[src/rtl/sync_fifo_flex.sv]
// Single-clock FIFO with wrap-bit pointers, threshold flags, registered error
// pulses and a choice of registered or first-word-fall-through read data.
module sync_fifo_flex #(
  parameter int WIDTH    = 8,
  parameter int DEPTH    = 16,
  parameter int AF_LEVEL = DEPTH - 2,
  parameter int AE_LEVEL = 2,
  parameter int FWFT     = 0
) (
  input  logic                     clk,
  input  logic                     rst,
  input  logic                     wr_en,
  input  logic [WIDTH-1:0]         wdata,
  input  logic                     rd_en,
  output logic [WIDTH-1:0]         rdata,
  output logic                     full,
  output logic                     empty,
  output logic                     almost_full,
  output logic                     almost_empty,
  output logic [$clog2(DEPTH):0]   count,
  output logic                     wr_err,
  output logic                     rd_err
);

  localparam int AW = $clog2(DEPTH);
  localparam int PW = AW + 1;

  logic [PW-1:0]    wr_ptr_q, wr_ptr_d;
  logic [PW-1:0]    rd_ptr_q, rd_ptr_d;
  logic             wr_err_q, wr_err_d;
  logic             rd_err_q, rd_err_d;
  logic             wr_accept, rd_accept;
  logic [WIDTH-1:0] mem [DEPTH];

  // Flags come only from registered pointers, so acceptance is judged on
  // the state that existed before the edge.
  always_comb begin
    count        = wr_ptr_q - rd_ptr_q;
    empty        = (count == '0);
    full         = (count == PW'(DEPTH));
    almost_full  = (count >= PW'(AF_LEVEL));
    almost_empty = (count <= PW'(AE_LEVEL));
    wr_accept    = wr_en && !full && !rst;
    rd_accept    = rd_en && !empty && !rst;
    wr_ptr_d     = wr_ptr_q + PW'(wr_accept);
    rd_ptr_d     = rd_ptr_q + PW'(rd_accept);
    wr_err_d     = wr_en && full;
    rd_err_d     = rd_en && empty;
  end

  always_ff @(posedge clk) begin
    if (rst) begin
      wr_ptr_q <= '0;
      rd_ptr_q <= '0;
      wr_err_q <= 1'b0;
      rd_err_q <= 1'b0;
    end else begin
      wr_ptr_q <= wr_ptr_d;
      rd_ptr_q <= rd_ptr_d;
      wr_err_q <= wr_err_d;
      rd_err_q <= rd_err_d;
    end
  end

  // Storage is deliberately left out of reset.
  always_ff @(posedge clk) begin
    if (wr_accept) mem[wr_ptr_q[AW-1:0]] <= wdata;
  end

  assign wr_err = wr_err_q;
  assign rd_err = rd_err_q;

  if (FWFT != 0) begin : g_fwft
    assign rdata = mem[rd_ptr_q[AW-1:0]];
  end else begin : g_std
    logic [WIDTH-1:0] rdata_q, rdata_d;

    always_comb begin
      rdata_d = rdata_q;
      if (rd_accept) rdata_d = mem[rd_ptr_q[AW-1:0]];
    end

    always_ff @(posedge clk) begin
      if (rst) rdata_q <= '0;
      else     rdata_q <= rdata_d;
    end

    assign rdata = rdata_q;
  end

endmodule

[config.mk]
export PLATFORM = ihp-sg13g2
export DESIGN_NAME = sync_fifo_flex
export DESIGN_NICKNAME = d
export VERILOG_FILES = /design/src/rtl/sync_fifo_flex.sv
export SDC_FILE = /design/constraint.sdc
export NUM_CORES = 1
export LEC_CHECK = 0
export ABC_AREA = 1
export BUFFER_PORTS_ARGS = -buffer_cell sg13g2_buf_4
export CAP_MARGIN = 5
export CORE_MARGIN = 30
export CORE_UTILIZATION = 65
export DETAILED_ROUTE_END_ITERATION = 10
export PLACE_DENSITY = 0.95
export SKIP_CTS_REPAIR_TIMING = 1
export SYNTH_ARGS = -nofsm -noshare
export SYNTH_HDL_FRONTEND = slang
export SYNTH_SLANG_ARGS = --single-unit
[constraint.sdc]
create_clock -name clk -period 2.95 [get_ports clk]
set_input_delay 0.7375 -clock clk [delete_from_list [all_inputs] [get_ports clk]]
set_output_delay 0.7375 -clock clk [all_outputs]
set_load 0.005 [all_outputs]
=== Word-level counts from Yosys, hierarchy flattened ===
Memory sizes are Yosys's and may differ from the RTL's. A register that Yosys moved wholly into a read port is not among the register bits.
Cells that the tools add are included.

* Magnitude comparators: 2
* Muxes and demuxes: 2
* Add/sub/neg operators: 3
* Reduce and logical (&&, ||, !) cells: 10
* Eq/ne operators: 1

{| class="wikitable"
|+ Operators with widths
! operator !! number
|-
| $add A5 B1 Y5 || 2
|-
| $logic_and A1 B1 Y1 || 6
|-
| $eq A5 B5 Y1 const B || 1
|-
| $ge A5 B4 Y1 const B || 1
|-
| $le A5 B2 Y1 const B || 1
|-
| $logic_not A5 Y1 || 1
|-
| $sub A5 B5 Y5 || 1
|-
| $logic_not A1 Y1 || 3
|-
| $mux W1 || 2
|}

* Memories: 1
* Output and inout port bits: 19
* Bits in registers: 12
* Memory bits (writable): 128
* Word-level logic and storage cells: 23
* Input bits: 12

{| class="wikitable"
|+ Memory list
! memory !! words !! width !! rd ports !! clocked after memory_dff !! write ports !! RTL line !! RTL
|-
| mem || 16 || 8 || 1 || 1 || 1 || 33 || <nowiki>logic [WIDTH-1:0] mem [DEPTH];</nowiki>
|}

=== Logic depth before layout (Yosys ltp) ===
Gate-level depths: netlist of run 1.

* Word-level depth: 7
* Mapped depth: 17

=== Worst setup path before layout of run 1 ===
Ideal clock, no wire load.

* Kind: input port to flip-flop
* Start: input wr_en
* End: memory mem[15][6]
* Path buffers: 3
* Arrival time: 1.474 ns
* Stages: 8
* Path slack: 1.349 ns
* Cell sequence: nor2b_1 > nand3_1 > buf_4 > nor3_1 > buf_2 > buf_4 > nand2_1 > o21ai_1

* Longest elaborated chain between the ends: 4

{| class="wikitable"
|+ Ends and longest elaborated chain
! item !! RTL line !! RTL
|-
| start, declared || 12 || <nowiki>input logic wr_en,</nowiki>
|-
| $logic_and A1 B1 Y1 (2 in series) || 43 || <nowiki>wr_accept = wr_en && !full && !rst;</nowiki>
|-
| $mux W1 || 67 || <nowiki>if (wr_accept) mem[wr_ptr_q[AW-1:0]] <= wdata;</nowiki>
|-
| $mux W1 (implied by the code) || 67 ||
|-
| end, declared || 33 ||
|}

Every way passes these cells.

=== Final worst setup path of run 1 ===
* Start: register rd_ptr_q[3]
* End: memory mem[3][7]

* Longest elaborated chain between the ends: 7

{| class="wikitable"
|+ Ends and longest elaborated chain
! item !! RTL line !! RTL
|-
| start, declared || 29 || <nowiki>logic [PW-1:0] rd_ptr_q, rd_ptr_d;</nowiki>
|-
| start signal, assigned || 59 || <nowiki>rd_ptr_q <= rd_ptr_d;</nowiki>
|-
| $sub A5 B5 Y5 || 38 || <nowiki>count = wr_ptr_q - rd_ptr_q;</nowiki>
|-
| $eq A5 B5 Y1 || 40 || <nowiki>full = (count == PW'(DEPTH));</nowiki>
|-
| $logic_not A1 Y1 || 43 ||
|-
| $logic_and A1 B1 Y1 (2 in series) || 43 ||
|-
| $mux W1 || 67 ||
|-
| $mux W1 (implied by the code) || 67 ||
|}

Every way passes these cells.

==> reports/results.tsv, run 1 <==
metric	value	unit
cell with the most instances after synthesis	o21ai_1	
failing checks	max-fanout violations	
Lkg Pwr	384.2	nW
clock power share	41.5	%
Slew HR	80.23	%
vias after detailed routing	7631	
Die X	202.0	um
PwrDens	356.3	nW/um^2
P_sw	0.001121	W
CORE AREA	19800	um^2
DRC errors left	0	
RSZ-0062 raised after global routing	false	
Hold/Removal Path Class	register to register	
Synth Instances	818	
Synth cell types	28	
critical path required time	3.16	ns
Die H	202.0	um
vias in the first global route	7248	
# fillers	550	
run status	complete, but fails checks	
root buffer cell	buf_8	
register clock-pin slew on the reported worst setup and hold paths	0.03	ns
final setup fails	0	
routed wire length per instance	32.92	um
clock buffer depth	3	
initial antenna violation count	0	
vias per std cell	7.053	
Max FO, Critical Path	8	
Critical Path End Type	register	
IO buf count	30	
Setup crit start kind	register	
num ports	31	
number of DRC markers in iteration 0	1226	
Clock Latency Late Sink	0.37	ns
clk sink count	148	
max-cap violation count	0	
Top FF cell, synth	dfrbpq_1	
maximum VDD drop	9.994	mV
GRT Total Usage	11.42	%
internal cell power	0.004641	W
total gr overflow	0	
synth cell count leaders	o21ai_1, nand2_1, dfrbpq_1	
Synth area leaders	dfrbpq_1, o21ai_1, nand2_1	
Synth warnings	1	
DP HPWL	19310	um
Power Total	0.005762	W
Final Slew Violations	0	
total wire length	35620	um
CTS tree	done	
Logic pwr share	7.9	%
critical path type	register to register	
share of Yosys cell area claimed by the top area cell type	55.32	%
CTS buffer count	49	
Worst EP arrival	2.85	ns
Die ar.	40800	um^2
Final TNS setup	0	ns
Worst Tran Pin Value	0.4958	ns
area leader, netlist	dfrbpq_1	
Fin. Hold Viols	0	
CTS H-Tree Depth	5	
Post-Synthesis Cell Area	13110	um^2
GP Congestion	0.5104	
layout net count	1084	
largest net degree at the start of global routing	17	
DRT Pass-1 Iters	6	
fin crit period	2.644	ns
# Taps	0	
Clock Skews	0.008503	ns
final core utilization	81.65	%
syn_area_per_cell	16.02	um^2
#FFs+latches synth	148	
Rows	37	
starting density of the core	66.17	%
Reg power frac	50.6	%
Final period util	89.62	%
Diodes inserted	0	
antenna-violating nets left	0	
sw frac	19.45	%
max-fanout violation count	1	
synthesis-to-layout area growth	23.38	%
share of layout cells above drive strength 1	10.26	%
Fmax achieved	378.2	MHz
post-synthesis sequential area ratio	55.32	%
first-pass GRT wire length	53860	um
-- cells in the final DEF, fill, tap and decap left out --
cell type,n
xor2_1,2
buf_16,16
buf_4,30
and2_1,7
nor3_2,1
a21oi_2,1
mux2_1,2
tiehi,148
a221oi_1,1
nand2b_1,9
nand2_1,152
xnor2_1,4
o21ai_1,189
nor2_1,12
buf_1,82
inv_4,1
nor3_1,9
inv_2,2
a21o_1,19
nand2_2,21
buf_8,33
a22oi_1,8
nor2_2,6
nor2b_1,8
dfrbpq_1,148
nand3_1,24
a21oi_1,75
inv_1,72
-- stage by stage --
stage / cells / setup WS (ns) / instance area, um^2 / hold WS (ns)
floorplan: 965 / 1.349 / 14170 / 0.2657
global placement: 1021 / 0.8450 / 14600 / 0.2773
detailed placement: 1021 / 0.7321 / 14600 / 0.2806
CTS: 1082 / 0.4060 / 16170 / 0.2911
global route: 1082 / 0.2319 / 16170 / 0.2975
finish: 1082 / 0.3062 / 16170 / 0.2876
-- power by group through the flow --
stage	clock network, W	registers, W	logic [W]
2_1_floorplan	0	0.00292	0.000251
5_1_grt	0.00247	0.00292	0.000490
3_5_place_dp	0	0.00293	0.000391
6_report	0.00239	0.00292	0.000454
3_3_place_gp	0	0.00293	0.000377
4_1_cts	0.00237	0.00291	0.000433
-- worst max-delay path, stage by stage (launching register included) --
cell      delay [ns]
dfrbpq_1        0.28
buf_1           0.19
inv_1           0.21
nand2_1         0.13
nand3_1         0.19
nand2_2         0.11
inv_2           0.06
nand2_2         0.07
nand3_1         0.30
nor2_2          0.26
nand2_2         0.11
buf_1           0.19
buf_1           0.20
o21ai_1         0.18
-- cell families after synthesis --
group	Yosys count	share of synthesized area, %
other	1	0.05538
DFF	148	55.32
buffers and inverters	119	7.282
AOI/OAI and AO/OA	293	21.00
muxes	2	0.2769
and+or+nand+nor	249	15.40
xor gates and xnor gates	6	0.6646
-- final timing paths --
path | start | end | slack, ns | cells after the start
worst max register to register | rd_ptr_q[3] | mem[3][7] | 0.31 | 13
worst max-delay path | rd_ptr_q[3] | mem[3][7] | 0.31 | 13
worst min-delay path | mem[8][0] | mem[8][0] | 0.29 | 2
worst min register to register | mem[8][0] | mem[8][0] | 0.29 | 2
-- cell type report --
| cell class | instances | area [um^2] | share of cell area, % |
|---|---|---|---|
| Sequential cell | 148 | 7250 | 44.84 |
| Inverter | 63 | 352.0 | 2.177 |
| Tie cell | 148 | 1074 | 6.643 |
| Timing Repair Buffer | 112 | 1031 | 6.373 |
| Clock inverter | 12 | 65.32 | 0.4040 |
| Clock buffer | 49 | 1504 | 9.302 |
| Multi-Input combinational cell | 550 | 4893 | 30.26 |
-- per-layer routing --
layer | wire length, um | track usage, % | vias to the layer above
Metal1 | - | - | 3218
Metal5 | 222 | 0 | -
Metal4 | 5849 | 2.398 | 39
Metal3 | 13930 | 15.74 | 801
Metal2 | 15620 | 29.34 | 3573
-- state kept, by name, summed over array words and instances, names as in the netlist --
name,cells
wr_ptr_q,5
rd_err,1
rdata,8
rd_ptr_q,5
mem,128
wr_err,1
Note: power is estimated with default switching activity, not from simulation.
==> inputs of run 2 (changes only) <==
--- a/config.mk
+++ b/config.mk
@@ -10,6 +10,7 @@
 export CAP_MARGIN = 5
 export CORE_MARGIN = 30
 export CORE_UTILIZATION = 65
+export CTS_BUF_LIST = sg13g2_buf_8
 export DETAILED_ROUTE_END_ITERATION = 10
 export PLACE_DENSITY = 0.95
 export SKIP_CTS_REPAIR_TIMING = 1
==> reports/results.tsv, run 2 (synthesis results as in run 1) <==
metric	value	unit
failing checks	max-fanout violations	
Fin. Hold Viols	0	
vias per std cell	6.602	
Hold Path Sink	mem[8][0]	
Hold/Removal Path Class	register to register	
Lkg Pwr	383.4	nW
internal reg-to-reg setup slack	0.44	ns
largest net degree at the start of global routing	17	
clk sink count	148	
PwrDens	332.4	nW/um^2
root buffer cell	buf_8	
Die ar.	40800	um^2
non-filler cells, final	1082	
Final TNS setup	0	ns
Critical Path End Type	register	
CTS buffer count	49	
vias after detailed routing	7143	
critical path required time	3.12	ns
Slew HR	79.62	%
CP peak stage delay	0.51	ns
CTS H-Tree Depth	5	
num ports	31	
GRT Total Usage	10.10	%
most frequent cells in the layout	o21ai_1, nand2_1, dfrbpq_1, tiehi, buf_1	
DRT Pass-1 Iters	5	
share of layout cells above drive strength 1	10.26	%
final setup fails	0	
CP max-delay cell	nor3_1	
number of DRC markers in iteration 0	813	
max-cap violation count	0	
Final Slew Violations	0	
first-pass GRT wire length	48290	um
clock buffer depth	3	
Worst EP arrival	2.68	ns
DRC errors left	0	
layout net count	1084	
most common cell after layout, fill and taps aside	o21ai_1	
DP HPWL	19310	um
routed wire length per instance	29.11	um
Fmax achieved	397.9	MHz
starting density of the core	66.17	%
R2R cell count	14	
Most common cell on crit path	nand2_2	
register clock-pin slew on the reported worst setup and hold paths	0.03	ns
Max FO, Critical Path	8	
total gr overflow	0	
CP Cell Sequence	buf_1 > nand2_2 > a21oi_2 > nand2_2 > nand3_1 > nand3_1 > nand2_2 > inv_2 > nand2_2 > nand3_1 > nor3_1 > buf_1 > nand2_1 > o21ai_1	
Rows	37	
Final period util	85.20	%
total wire length	31500	um
reg2reg end	mem[15][3]	
fin crit period	2.513	ns
Clock Latency Late Sink	0.31	ns
Clock Skews	0.008033	ns
maximum VDD drop	4.276	mV
Hold Startpoint	mem[8][0]	
Die X	202.0	um
# Taps	0	
synthesis-to-layout area growth	20.73	%
Die H	202.0	um
initial antenna violation count	0	
max-fanout violation count	1	
GP Congestion	0.5104	
Setup crit start kind	register	
Hold Path Stages	2	
run status	complete, but fails checks	
IO buf count	30	
CTS tree	done	
antenna-violating nets left	0	
Worst Tran Pin Value	0.5110	ns
critical path type	register to register	
Diodes inserted	0	
cell total after placement	1021	
Largest register FFs	128	
R2R Path Start	rd_ptr_q[1]	
vias in the first global route	6779	
RSZ-0062 raised after global routing	false	
CORE AREA	19800	um^2
==> run 2: worst max-delay path: cells and delay by family, from the launching register on <==
family          cells  cell delay (ns)
compound gates      2             0.17
simple gates        9             1.46
buf+inv             3             0.53
flops               1             0.21
==> run 2: how the worst max path moves through the flow <==
| stage | startpoint | to | slack [ns] |
|---|---|---|---|
| after CTS | rd_ptr_q[1] | empty | 0.50 |
| final | rd_ptr_q[1] | mem[15][3] | 0.44 |
| after detailed placement | wr_en | mem[15][6] | 0.73 |
| after global placement | wr_en | mem[15][1] | 0.85 |
| after global routing | rd_ptr_q[1] | mem[15][5] | 0.27 |
| after floorplan | wr_en | mem[15][6] | 1.35 |
==> run 2: power by group <==
| group | switching (W) | total (W) | internal (W) |
|---|---|---|---|
| clock | 0.000676 | 0.00190 | 0.00123 |
| combinational | 0.000287 | 0.000441 | 0.000154 |
| sequential | 0.0000481 | 0.00292 | 0.00287 |
==> run 2: area by class of cell <==
class                           count  area [um^2]
Clock inverter                     12        65.32
Fill cell                         630         3983
Clock buffer                       49         1156
Sequential cell                   148         7250
Inverter                           63        352.0
Tie cell                          148         1074
Multi-Input combinational cell    550         4893
Timing Repair Buffer              112         1031
==> run 2: metrics by stage <==
step	instance area, um^2	util [%]	hold slack (ns)	total power [W]	setup WS [ns]
floorplan	14170	-	0.2657	0.003168	1.349
global placement	14600	73.72	0.2773	0.003303	0.8450
detailed placement	14600	73.72	0.2806	0.003321	0.7321
CTS	15820	79.89	0.2913	0.005218	0.4999
global route	15820	79.89	0.2975	0.005380	0.2717
finish	15820	79.89	0.2879	0.005259	0.4366
==> run 2: routing by layer <==
metal / vias to the layer above / track usage [%] / routed length, um
Metal2: 3344 / 25.92 / 14880
Metal3: 575 / 14.53 / 12900
Metal4: 8 / 1.358 / 3643
Metal1: 3216 / - / -
Metal5: - / 0 / 72
==> inputs of run 3 (changes only) <==
--- a/config.mk
+++ b/config.mk
@@ -8,7 +8,6 @@
 export ABC_AREA = 1
 export BUFFER_PORTS_ARGS = -buffer_cell sg13g2_buf_4
 export CAP_MARGIN = 5
-export CORE_MARGIN = 30
 export CORE_UTILIZATION = 65
 export CTS_BUF_LIST = sg13g2_buf_8
 export DETAILED_ROUTE_END_ITERATION = 10
==> reports/results.tsv, run 3 (synthesis results as in run 1) <==
metric	value	unit
number of DRC markers in iteration 0	767	
routed wire length per instance	29.41	um
CORE AREA	19800	um^2
total wire length	31830	um
Die H	177.0	um
most common cell after layout, fill and taps aside	o21ai_1	
Hold Startpoint	mem[3][6]	
fin worst setup slack	0.5005	ns
Final period util	83.03	%
fin crit period	2.450	ns
dpl cell area	14600	um^2
# Taps	0	
Final TNS setup	0	ns
Worst Tran Pin Value	0.3928	ns
initial antenna violation count	0	
Clock Skews	0.01076	ns
synthesis-to-layout area growth	20.74	%
largest net degree at the start of global routing	17	
Clock Latency Late Sink	0.31	ns
final core utilization	79.90	%
clk sink count	148	
Setup crit start kind	register	
Hold Path Sink	mem[3][6]	
Slew HR	84.34	%
clock buffer depth	3	
Lkg Pwr	387.5	nW
critical path type	register to register	
GRT Total Usage	13.90	%
Critical Path End Type	register	
internal reg-to-reg setup slack	0.50	ns
layout net count	1084	
maximum VDD drop	7.145	mV
register clock-pin slew on the reported worst setup and hold paths	0.03	ns
vias per std cell	6.705	
GP Congestion	0.4669	
Place WS	0.7401	ns
Die X	177.0	um
critical path required time	3.10	ns
CTS buffer count	49	
max-fanout violation count	1	
num ports	31	
starting density of the core	66.17	%
Largest register FFs	128	
first-pass GRT wire length	49250	um
R2R Path Start	rd_ptr_q[1]	
antenna-violating nets left	0	
IO buf count	30	
reg2reg end	mem[15][2]	
Hold/Removal Path Class	register to register	
CTS tree	done	
CTS H-Tree Depth	5	
max-cap violation count	0	
Worst EP arrival	2.60	ns
DRC errors left	0	
share of layout cells above drive strength 1	10.35	%
Hold Path Stages	2	
Fmax achieved	408.2	MHz
vias in the first global route	6927	
Fin. Hold Viols	0	
final setup fails	0	
Rows	37	
total gr overflow	0	
vias after detailed routing	7255	
PwrDens	332.6	nW/um^2
Diodes inserted	0	
post-layout instance area	15820	um^2
Max FO, Critical Path	8	
Die ar.	31330	um^2
run status	complete, but fails checks	
root buffer cell	buf_8	
DP HPWL	18750	um
DRT Pass-1 Iters	5	
RSZ-0062 raised after global routing	false	
failing checks	max-fanout violations	
R2R cell count	15	
most frequent cells in the layout	o21ai_1, nand2_1, dfrbpq_1, tiehi, buf_1	
Final Slew Violations	0	
## run 3: cell types whose count changed in the layout (fill, tap and decap cells not counted)
cell   previous run  this run
buf_2             0         1
buf_1            82        81
## run 3: worst max path at each step
| stage | start | to | slack (ns) | cells after the start |
|---|---|---|---|---|
| after global placement | wr_en | mem[15][4] | 0.87 | 8 |
| after detailed placement | wr_en | mem[15][6] | 0.74 | 8 |
| after floorplan | wr_en | mem[15][6] | 1.35 | 8 |
| after global routing | rd_ptr_q[1] | mem[15][2] | 0.29 | 15 |
| after CTS | rd_ptr_q[1] | empty | 0.59 | 9 |
| final | rd_ptr_q[1] | mem[15][2] | 0.50 | 15 |
## run 3: per-stage QoR
stage,total power (W),std cells,hold slack [ns]
6_report,0.005263,1082,0.2898
5_1_grt,0.005387,1082,0.3014
4_1_cts,0.005227,1082,0.2911
3_5_place_dp,0.003320,1021,0.2804
3_3_place_gp,0.003300,1021,0.2766
2_1_floorplan,0.003168,965,0.2657
## run 3: worst max-delay path: stages (launching register included)
cell      delay [ns]
dfrbpq_1        0.21
buf_1           0.21
nand2_2         0.11
a21oi_2         0.12
nand2_2         0.08
nand3_1         0.07
nand3_1         0.14
nand2_2         0.09
inv_2           0.05
nand2_2         0.06
nand3_1         0.23
nor3_1          0.39
buf_2           0.21
buf_1           0.17
nand2_1         0.10
o21ai_1         0.07
## run 3: area by class of cell
type	instances	area, um^2
multi-input combinational	550	4893
clock inverter	12	65.32
timing repair buffer	112	1032
sequential	148	7250
fill	618	3981
tie	148	1074
clock buffer	49	1156
inverter	63	352.0
## run 3: power by group
part           switching (W)  internal, W
Combinational       0.000291     0.000154
Clock               0.000674      0.00123
Sequential         0.0000500      0.00287
Total                0.00101      0.00425
## run 3: per-layer routing
metal	global-route usage (%)	up-vias	share of wire, %	wire length (um)
Metal5	0	-	0.54	173
Metal2	36.09	3319	45	14390
Metal1	-	3224	-	-
Metal3	19.38	685	40	12610
Metal4	2.297	27	15	4655
